### src/rtl/tlc_pkg.sv
// Shared types and constants for the traffic-light controller and its front-end blocks.
// Encodings that the controller already uses live here so every block agrees on them.
package tlc_pkg;

    localparam int DEBOUNCE_CYCLES_DEF = 8;
    localparam int CAR_CNT_W_DEF       = 4;

    typedef enum logic [1:0] {
        LOW_STABLE  = 2'd0,
        RISE_WAIT   = 2'd1,
        HIGH_STABLE = 2'd2,
        FALL_WAIT   = 2'd3
    } deb_state_t;

    // Lamp encoding driven onto the highway and farm-road signal heads.
    typedef enum logic [1:0] {
        LIGHT_GREEN  = 2'd0,
        LIGHT_YELLOW = 2'd1,
        LIGHT_RED    = 2'd2
    } light_t;

    typedef enum logic [1:0] {
        HWY_GREEN   = 2'd0,
        HWY_YELLOW  = 2'd1,
        FARM_GREEN  = 2'd2,
        FARM_YELLOW = 2'd3
    } ctrl_state_t;

    // Highway lamp colour for a given controller state.
    function automatic light_t hwy_light(input ctrl_state_t st);
        case (st)
            HWY_GREEN:  return LIGHT_GREEN;
            HWY_YELLOW: return LIGHT_YELLOW;
            default:    return LIGHT_RED;
        endcase
    endfunction

    // Farm-road lamp colour for a given controller state.
    function automatic light_t farm_light(input ctrl_state_t st);
        case (st)
            FARM_GREEN:  return LIGHT_GREEN;
            FARM_YELLOW: return LIGHT_YELLOW;
            default:     return LIGHT_RED;
        endcase
    endfunction

endpackage

### src/rtl/tlc_sensor_conditioner_if.sv
// Signal bundle between the traffic-light controller and the farm-road sensor conditioner.
interface tlc_sensor_conditioner_if #(
    parameter int CNT_W = 4
) ();
    import tlc_pkg::*;

    // No valid/ready pairs: sensor_raw and ena are levels, ack and clr_ovf are
    // single-cycle pulses taken on the edge they are high, and req, car_count
    // and overflow are registered levels valid just after each clk edge.
    logic             ena;
    logic             sensor_raw;
    logic             ack;
    logic             clr_ovf;
    logic             req;
    logic [CNT_W-1:0] car_count;
    logic             overflow;
    deb_state_t       dbg_state;

    modport master (
        output ena, sensor_raw, ack, clr_ovf,
        input  req, car_count, overflow, dbg_state
    );

    modport slave (
        input  ena, sensor_raw, ack, clr_ovf,
        output req, car_count, overflow, dbg_state
    );

endinterface

### src/rtl/tlc_sync2.sv
// Generic two-flop synchronizer with asynchronous active-low reset.
module tlc_sync2 #(
    parameter int W = 1
) (
    input  logic         clk,
    input  logic         rst_n,
    input  logic [W-1:0] d_i,
    output logic [W-1:0] q_o
);

    logic [W-1:0] meta_q;
    logic [W-1:0] sync_q;

    always_ff @(posedge clk or negedge rst_n) begin
        if (!rst_n) begin
            meta_q <= '0;
            sync_q <= '0;
        end else begin
            meta_q <= d_i;
            sync_q <= meta_q;
        end
    end

    assign q_o = sync_q;

endmodule

### src/rtl/tlc_sensor_conditioner.sv
// Farm-road detector front end: synchronizes and debounces the raw sensor and keeps a
// saturating queue of waiting vehicles that the controller clears with ack.
module tlc_sensor_conditioner
    import tlc_pkg::*;
#(
    parameter int DEBOUNCE_CYCLES = DEBOUNCE_CYCLES_DEF,
    parameter int CNT_W           = CAR_CNT_W_DEF
) (
    input  logic                      clk,
    input  logic                      rst_n,
    tlc_sensor_conditioner_if.slave   bus
);

    localparam int               DW        = (DEBOUNCE_CYCLES > 2) ? $clog2(DEBOUNCE_CYCLES) : 1;
    localparam logic [DW-1:0]    DCNT_LAST = DW'(DEBOUNCE_CYCLES - 1);
    localparam logic [CNT_W-1:0] CNT_MAX   = '1;

    logic             s_sync;
    deb_state_t       state_q, state_d;
    logic [DW-1:0]    dcnt_q, dcnt_d;
    logic             arrive;
    logic [CNT_W-1:0] count_q, count_d;
    logic             ovf_q, ovf_d;
    logic             req_q;

    tlc_sync2 #(.W(1)) u_sync (
        .clk   (clk),
        .rst_n (rst_n),
        .d_i   (bus.sensor_raw),
        .q_o   (s_sync)
    );

    always_ff @(posedge clk or negedge rst_n) begin
        if (!rst_n) begin
            state_q <= LOW_STABLE;
            dcnt_q  <= '0;
        end else begin
            state_q <= state_d;
            dcnt_q  <= dcnt_d;
        end
    end

    // dcnt counts consecutive samples at the new level; entering a WAIT state counts as the first.
    always_comb begin
        state_d = state_q;
        dcnt_d  = dcnt_q;
        arrive  = 1'b0;
        if (bus.ena) begin
            case (state_q)
                LOW_STABLE: begin
                    if (s_sync) begin
                        state_d = RISE_WAIT;
                        dcnt_d  = DW'(1);
                    end
                end
                RISE_WAIT: begin
                    if (!s_sync) begin
                        state_d = LOW_STABLE;
                        dcnt_d  = '0;
                    end else if (dcnt_q == DCNT_LAST) begin
                        state_d = HIGH_STABLE;
                        dcnt_d  = '0;
                        arrive  = 1'b1;
                    end else begin
                        dcnt_d = dcnt_q + 1'b1;
                    end
                end
                HIGH_STABLE: begin
                    if (!s_sync) begin
                        state_d = FALL_WAIT;
                        dcnt_d  = DW'(1);
                    end
                end
                FALL_WAIT: begin
                    if (s_sync) begin
                        state_d = HIGH_STABLE;
                        dcnt_d  = '0;
                    end else if (dcnt_q == DCNT_LAST) begin
                        state_d = LOW_STABLE;
                        dcnt_d  = '0;
                    end else begin
                        dcnt_d = dcnt_q + 1'b1;
                    end
                end
                default: begin
                    state_d = LOW_STABLE;
                    dcnt_d  = '0;
                end
            endcase
        end
    end

    // A coincident ack and arrival leaves exactly the newcomer queued.
    always_comb begin
        count_d = count_q;
        ovf_d   = ovf_q;
        if (bus.clr_ovf) begin
            ovf_d = 1'b0;
        end
        if (bus.ack && arrive) begin
            count_d = CNT_W'(1);
        end else if (bus.ack) begin
            count_d = '0;
        end else if (arrive) begin
            if (count_q != CNT_MAX) begin
                count_d = count_q + 1'b1;
            end else begin
                ovf_d = 1'b1;
            end
        end
    end

    always_ff @(posedge clk or negedge rst_n) begin
        if (!rst_n) begin
            count_q <= '0;
            ovf_q   <= 1'b0;
            req_q   <= 1'b0;
        end else begin
            count_q <= count_d;
            ovf_q   <= ovf_d;
            req_q   <= (count_d != '0);
        end
    end

    assign bus.req       = req_q;
    assign bus.car_count = count_q;
    assign bus.overflow  = ovf_q;
    assign bus.dbg_state = state_q;

endmodule

### src/flat_wrapper.sv
// flat-port wrapper written by rule: the top's interface ports become plain ports
module tlc_sensor_conditioner_flat import tlc_pkg::*;
#(
    parameter int DEBOUNCE_CYCLES = DEBOUNCE_CYCLES_DEF,
    parameter int CNT_W           = CAR_CNT_W_DEF
)
  (clk, rst_n, bus_ena, bus_sensor_raw, bus_ack, bus_clr_ovf, bus_req, bus_car_count, bus_overflow, bus_dbg_state);
  tlc_sensor_conditioner_if #(.CNT_W(CNT_W)) bus_i ();
  input  logic clk;
  input  logic rst_n;
  input wire logic [$bits(bus_i.ena)-1:0] bus_ena;
  input wire logic [$bits(bus_i.sensor_raw)-1:0] bus_sensor_raw;
  input wire logic [$bits(bus_i.ack)-1:0] bus_ack;
  input wire logic [$bits(bus_i.clr_ovf)-1:0] bus_clr_ovf;
  output wire logic [$bits(bus_i.req)-1:0] bus_req;
  output wire logic [$bits(bus_i.car_count)-1:0] bus_car_count;
  output wire logic [$bits(bus_i.overflow)-1:0] bus_overflow;
  output wire logic [$bits(bus_i.dbg_state)-1:0] bus_dbg_state;
  assign bus_i.ena = bus_ena;
  assign bus_i.sensor_raw = bus_sensor_raw;
  assign bus_i.ack = bus_ack;
  assign bus_i.clr_ovf = bus_clr_ovf;
  assign bus_req = bus_i.req;
  assign bus_car_count = bus_i.car_count;
  assign bus_overflow = bus_i.overflow;
  assign bus_dbg_state = bus_i.dbg_state;
  tlc_sensor_conditioner #(.DEBOUNCE_CYCLES(DEBOUNCE_CYCLES), .CNT_W(CNT_W)) u_core (.clk(clk), .rst_n(rst_n), .bus(bus_i));
endmodule
### config.mk
export PLATFORM = asap7
export DESIGN_NAME = tlc_sensor_conditioner_flat
export DESIGN_NICKNAME = d
export VERILOG_FILES = /design/src/rtl/tlc_pkg.sv /design/src/rtl/tlc_sensor_conditioner_if.sv /design/src/rtl/tlc_sync2.sv /design/src/rtl/tlc_sensor_conditioner.sv /design/src/flat_wrapper.sv
export SDC_FILE = /design/constraint.sdc
export NUM_CORES = 1
export LEC_CHECK = 0
export BUFFER_PORTS_ARGS = -buffer_cell BUFx2_ASAP7_75t_R
export CORE_MARGIN = 1
export CORE_UTILIZATION = 40
export CORNER = BC
export DETAILED_ROUTE_END_ITERATION = 16
export GPL_ROUTABILITY_DRIVEN = 0
export HOLD_SLACK_MARGIN = 6.0
export PLACE_DENSITY = 0.62
export SETUP_SLACK_MARGIN = 15.0
export SLEW_MARGIN = 15
export SYNTH_ARGS = -nofsm -noshare
export SYNTH_HDL_FRONTEND = slang
export SYNTH_HIERARCHICAL = 1
export SYNTH_MINIMUM_KEEP_SIZE = 0
export SYNTH_SLANG_ARGS = --single-unit
### constraint.sdc
# times in ps, capacitances in fF
create_clock -name clk -period 180 [get_ports clk]
set_clock_uncertainty 15 [all_clocks]
set_input_delay 9 -clock clk [delete_from_list [all_inputs] [get_ports clk]]
set_output_delay 9 -clock clk [all_outputs]
set_load 3 [all_outputs]
==> flow_summary.ini, run 1 <==
[critical_path]
cp_cell_sequence = OR3x2 -> OR5x2 -> OR3x1 -> OA211x2
path_class = reg -> reg
r2r_start = u_core/dcnt_q[2]$_DFFE_PN0P_
rrSetupSlack_ps = -6
timing.rr.end = u_core/bus.car_count[1]$_DFF_PN0_
arrival_ps = 197
critPathRequiredTime_ps = 192
cp.depth = 4
slowest_delay_ps = 45
cp-start-kind = flip-flop
crit_family = simple AND/OR/NAND/NOR gates
endpoint = u_core/bus.car_count[1]$_DFF_PN0_
r2r_cells = 4
critPathMaxFanout = 7
end_kind = flip-flop
cp_slowest_cell = OR5x2
path_buf_inv = 0
cp-startpoint = u_core/dcnt_q[2]$_DFFE_PN0P_

[yosys]
syn_inst = 73
synthTopCellsByArea = DFFASRHQNx1, OAI21x1, INVx1
yosysSeqAreaShare_pct = 49.0
ys_ff_latch = 13
yosysTopAreaCellShare_pct = 49.0
netlist_area_sq_um = 10.1
synth_cell_type_count = 25
synth_flop_cell = DFFASRHQNx1
yosys.area.top_type = DFFASRHQNx1
async_flop_share_pct = 100
yosysWarnings = 34
synth_area_per_cell_sq_um = 0.138

[timing]
setup_slack_ps = -5.58
fmax_ghz = 5.39
finalSetupViolations = 4
fin_hold_ws_ps = 8.99
grt_setup_unrepaired = yes
hold_viol = 0
period_needed_ps = 186
post-route-period-util_pct = 103
maxSlewHeadroom_pct = 87.1
worstMarginPinSlew_ps = 41.4
slew_viol_final = 0
setup-tns-final_ps = -17.0

[layout]
final_cell_mix = BUFx2, INVx1, DFFASRHQNx1, TIEHIx1, BUFx3
multi_input_area_sq_um = 3.81
layout-drive-gt1-share_pct = 46.3
seqCellArea_sq_um = 4.93
layout_commonest_cell = BUFx2
diodes = 0
fillCellCount = 148
num-nets-final = 130
stdcell_count = 159
area_growth_pct = 44.2

[floorplanning]
fp.dieH_um = 7.02
core_sq_um = 24.1
start_util_pct = 41.7
top_level_ports = 14
rows = 18
dieArea_sq_um = 49.2
die_w_um = 7.02

[clock_network]
clock_path_buffers = 2
insertion_delay_ps = 30
cts_buffers = 3
clock_sinks = 13
cts_tree = built
cts-root-buf = BUFx2
clkTransAtPathRegs_ps = 17
cts_max_level = 1

[route]
drtIter0Drc = 10
wirelength_um = 175
ant_nets = 0
viasPerCell = 4.94
drt_pass1_iterations = 2
drc = 0
wire_per_inst_um = 1.10
wl_m3_um = 93
m2_length_um = 63
wl_m4_um = 10
vias = 786

[power_and_ir_drop]
pwr-share-clk_pct = 30.8
p_comb_share_pct = 27.8
seq_power_share_pct = 41.4
intPower_mw = 0.143
power_density_nw_per_um2 = 14600
power_leakage_nw = 7.50
swShare_pct = 32.6
switching_power_mw = 0.0691
vdd_drop_max_uv = 4140

[status]
outcome = finished, violations left
violations = negative setup slack

[global_route]
grt_start_max_net_pins = 14
grt_overflow = 0
grt_pass1_vias = 774
grt_usage_pct = 4.83
grt_pass1_wl_um = 302

[job]
max_cap_viol_count = 0

[placed_design]
portBuffers = 13
pre_cts_ws_ps = -5.85
place_hpwl_um = 132
placed_cells = 138

[worst_hold_path]
hp-class = in -> reg
cell families after synthesis:
family / after synthesis / synth area share [%]
AND/OR/NAND/NOR: 18 / 17.1
other: 2 / 0.870
flip-flops: 13 / 49.0
XOR/XNOR: 1 / 1.59
AO/OA/AOI/OAI: 17 / 19.0
buffers and inverters: 22 / 12.5
synthesized netlist by cell type (3+ instances only):
cell / n
AND3x1: 4
AO21x1: 3
BUFx2: 3
DFFASRHQNx1: 13
INVx1: 15
OAI21x1: 7
OR3x1: 3
metal layers:
metal / vias up / track usage, % / share of wire (%)
M3: 32 / 10.3 / 53
M1: 324 / - / -
M7: - / 0 / 0
M5: 0 / 2.41 / 4.6
M6: 0 / 0 / 0
M4: 16 / 1.43 / 5.7
M2: 414 / 9.43 / 36
flip-flops by register name, indices dropped and copies added (netlist names):
| name | count |
|---|---|
| u_core/bus.dbg_state | 2 |
| u_core/bus.car_count | 4 |
| u_core/u_sync/meta_q | 1 |
| u_core/bus.overflow | 1 |
| u_core/u_sync/q_o | 1 |
| u_core/dcnt_q | 3 |
| u_core/bus.req | 1 |
worst min-delay path by stage:
stage	from	to	slack, ps	cells after the start
after floorplan	rst_n	u_core/bus.car_count[0]$_DFF_PN0_	-23	0
after detailed placement	bus_sensor_raw	u_core/u_sync/meta_q$_DFF_PN0_	-5	1
after CTS	bus_sensor_raw	u_core/u_sync/meta_q$_DFF_PN0_	8	5
after global routing	bus_sensor_raw	u_core/u_sync/meta_q$_DFF_PN0_	8	5
after global placement	bus_sensor_raw	u_core/u_sync/meta_q$_DFF_PN0_	-5	1
final	bus_ack	u_core/bus.req$_DFF_PN0_	9	5
power by group through the flow:
| stage | combinational [mW] | clock, mW | sequential [mW] |
|---|---|---|---|
| after floorplan | 0.0329 | 0 | 0.0914 |
| after global placement | 0.0504 | 0 | 0.0897 |
| after detailed placement | 0.0509 | 0 | 0.0900 |
| after CTS | 0.0589 | 0.0659 | 0.0878 |
| after global routing | 0.0618 | 0.0695 | 0.0880 |
| final | 0.0589 | 0.0652 | 0.0877 |
cell type report:
| class | count | share of cell area (%) |
|---|---|---|
| Timing Repair Buffer | 40 | 21.1 |
| Multi-Input combinational cell | 36 | 26.2 |
| Tap cell | 36 | 7.24 |
| Sequential cell | 13 | 34.0 |
| Inverter | 17 | 5.53 |
| Clock buffer | 4 | 2.01 |
| Tie cell | 13 | 3.92 |
through the flow:
stage / instance area [sq um] / util, % / total power [mW]
after CTS: 14.5 / 60.1 / 0.213
after detailed placement: 13.0 / 53.7 / 0.141
final: 14.5 / 60.1 / 0.212
after floorplan: 10.5 / - / 0.124
after global routing: 14.5 / 60.1 / 0.219
after global placement: 13.0 / 53.7 / 0.140
repair_timing:
item,in CTS,in global routing
setup buffers,0,0
hold endpoints to repair,25,0
hold buffers,17,0
setup endpoints to repair,6,6
gates resized for setup,1,0
tightest hold or removal path, stage by stage:
cell and delay (ps):
BUFx2 10, BUFx2 11, BUFx2 12, BUFx2 17, OAI21x1 7
(Power assumes the default switching activity.)
==> run 2, diff against run 1 <==
ABC_AREA = 1   (was not set)
PLACE_DENSITY = 0.61   (was 0.62)
==> run 2 against run 1 <==
The flow now finishes without violations; hold slack better by 1.3 ps; sequential share of layout area down 5.3 points; synthesized cell count up 14%; fmax up 7.4%; cell area up 19%; non-clock buffer count up 4; largest cell class is now multi-input combinational cells.
==> flow_summary.ini, run 2 <==
[global_route]
grt_start_max_net_pins = 14
grt_pass1_vias = 857
grt_overflow = 0
grt_usage_pct = 5.12
grt_pass1_wl_um = 334

[power_and_ir_drop]
power_leakage_nw = 9.13
power_density_nw_per_um2 = 26000
vdd_drop_max_uv = 10900

[critical_path]
r2r_start = u_core/bus.dbg_state[0]$_DFFE_PN0P_
critPathRequiredTime_ps = 182
critPathMaxFanout = 4
cp-start-kind = flip-flop
rrSetupSlack_ps = 7
arrival_ps = 175
path_class = reg -> reg
timing.rr.end = u_core/bus.req$_DFF_PN0_
r2r_cells = 8
end_kind = flip-flop

[timing]
setup_slack_ps = 7.19
fmax_ghz = 5.79
grt_setup_unrepaired = yes
setup-tns-final_ps = 0
worstMarginPinSlew_ps = 43.8
post-route-period-util_pct = 96.0
maxSlewHeadroom_pct = 86.3
slew_viol_final = 0
finalSetupViolations = 0
period_needed_ps = 173
hold_viol = 0

[yosys]
synth_area_per_cell_sq_um = 0.139
synth_top_cells_by_count = DFFASRHQNx1, INVx1, NAND2x1
ys_ff_latch = 13
yosysWarnings = 34
yosysSeqAreaShare_pct = 42.6
synth_cell_type_count = 18
syn_inst = 83
synthTopCellsByArea = DFFASRHQNx1, OAI21x1, NAND2x1
yosys.area.top_type = DFFASRHQNx1
netlist_area_sq_um = 11.6
yosysTopAreaCellShare_pct = 42.6
synth_flop_cell = DFFASRHQNx1
async_flop_share_pct = 100

[worst_hold_path]
hp-class = in -> reg
holdPathEnd = u_core/u_sync/meta_q$_DFF_PN0_
hold_path.startpoint = bus_sensor_raw
hold_depth = 5

[clock_network]
insertion_delay_ps = 31
clock_sinks = 13
cts_buffers = 3
clock_path_buffers = 2
cts_max_level = 1
clkTransAtPathRegs_ps = 18
cts-root-buf = BUFx2
cts_tree = built

[placed_design]
portBuffers = 13
placed_area_sq_um = 14.3
place_hpwl_um = 144
pre_cts_ws_ps = 3.32

[floorplanning]
fp.dieH_um = 7.38
start_util_pct = 42.2
dieArea_sq_um = 54.4
top_level_ports = 14
rows = 19
core_sq_um = 27.4
die_w_um = 7.38

[layout]
num-nets-final = 149
area_growth_pct = 48.8
fin_area_sq_um = 17.2
utilization_pct = 62.7
layout-drive-gt1-share_pct = 51.4
largest_register_ffs = 4
final_cell_mix = BUFx2, DFFASRHQNx1, TIEHIx1
diodes = 0
layout_commonest_cell = BUFx2

[route]
drtIter0Drc = 15
wire_per_inst_um = 1.11
vias = 831
viasPerCell = 4.62
wirelength_um = 199
drt_pass1_iterations = 2
drc = 0
ant_nets = 0

[status]
outcome = finished, final reports clean

[job]
max_cap_viol_count = 0
==> run 2: per-layer routing <==
layer | wire, um | part of all wire, % | track usage (%)
M2 | 73 | 37 | 9.90
M3 | 104 | 52 | 10.6
M4 | 13 | 6.5 | 2.15
M5 | 7 | 3.5 | 2.37
M6 | 0 | 0 | 0
M7 | 0 | 0 | 0
==> run 2: area by class of cell <==
type / count / area, sq um
fill: 157 / 10.2
multi-input combinational: 52 / 6.02
sequential: 13 / 4.93
timing repair buffer: 44 / 3.46
tap: 38 / 1.11
inverter: 16 / 0.831
tie: 13 / 0.569
clock buffer: 4 / 0.292
==> run 2: critical path, stage by stage, from the launching register on <==
cell,delay [ps]
DFFASRHQNx1,57
INVx5,9
NAND2x2,11
NOR2x2,12
NAND2x2,16
NAND2x2,8
OAI21x1,9
NOR2x2,11
NAND2x2,8
==> run 2: cell families after synthesis <==
logic type,after synthesis,share of synthesized area [%]
AO/OA/AOI/OAI,18,17.5
XOR/XNOR,2,2.77
buffers and inverters,16,7.06
flip-flops,13,42.6
other,2,0.757
AND/OR/NAND/NOR,32,29.3
==> run 2: worst max-delay path by stage <==
stage	start	cells past startpoint	endpoint	slack, ps
2_1_floorplan	u_core/bus.dbg_state[0]$_DFFE_PN0P_	8	u_core/bus.req$_DFF_PN0_	6
3_3_place_gp	u_core/bus.dbg_state[0]$_DFFE_PN0P_	8	u_core/bus.req$_DFF_PN0_	6
3_5_place_dp	u_core/bus.dbg_state[0]$_DFFE_PN0P_	8	u_core/bus.req$_DFF_PN0_	3
4_1_cts	u_core/bus.dbg_state[0]$_DFFE_PN0P_	8	u_core/bus.req$_DFF_PN0_	7
5_1_grt	u_core/bus.dbg_state[0]$_DFFE_PN0P_	8	u_core/bus.req$_DFF_PN0_	3
6_report	u_core/bus.dbg_state[0]$_DFFE_PN0P_	8	u_core/bus.req$_DFF_PN0_	7
==> run 2: power by group <==
group / total [mW] / switching, mW / internal, mW
combinational: 0.241 / 0.121 / 0.120
clock: 0.0656 / 0.0361 / 0.0296
sequential: 0.141 / 0.0289 / 0.112
total: 0.447 / 0.186 / 0.262
==> run 2: metrics by stage <==
step / hold slack, ps / total power, mW / cells
2_1_floorplan: -22.9 / 0.275 / 94
3_3_place_gp: -4.86 / 0.312 / 147
3_5_place_dp: -4.77 / 0.313 / 147
4_1_cts: 7.38 / 0.433 / 174
5_1_grt: 8.14 / 0.463 / 180
6_report: 10.3 / 0.447 / 180
==> run 2: what timing repair did <==
item | CTS | global route
setup buffers | 5 | 6
hold buffers | 18 | 0
hold endpoints to repair | 24 | 0
cloned | 0 | 0
setup endpoints to repair | 6 | 8
pin swaps | 9 | 9
resized for setup | 4 | 0
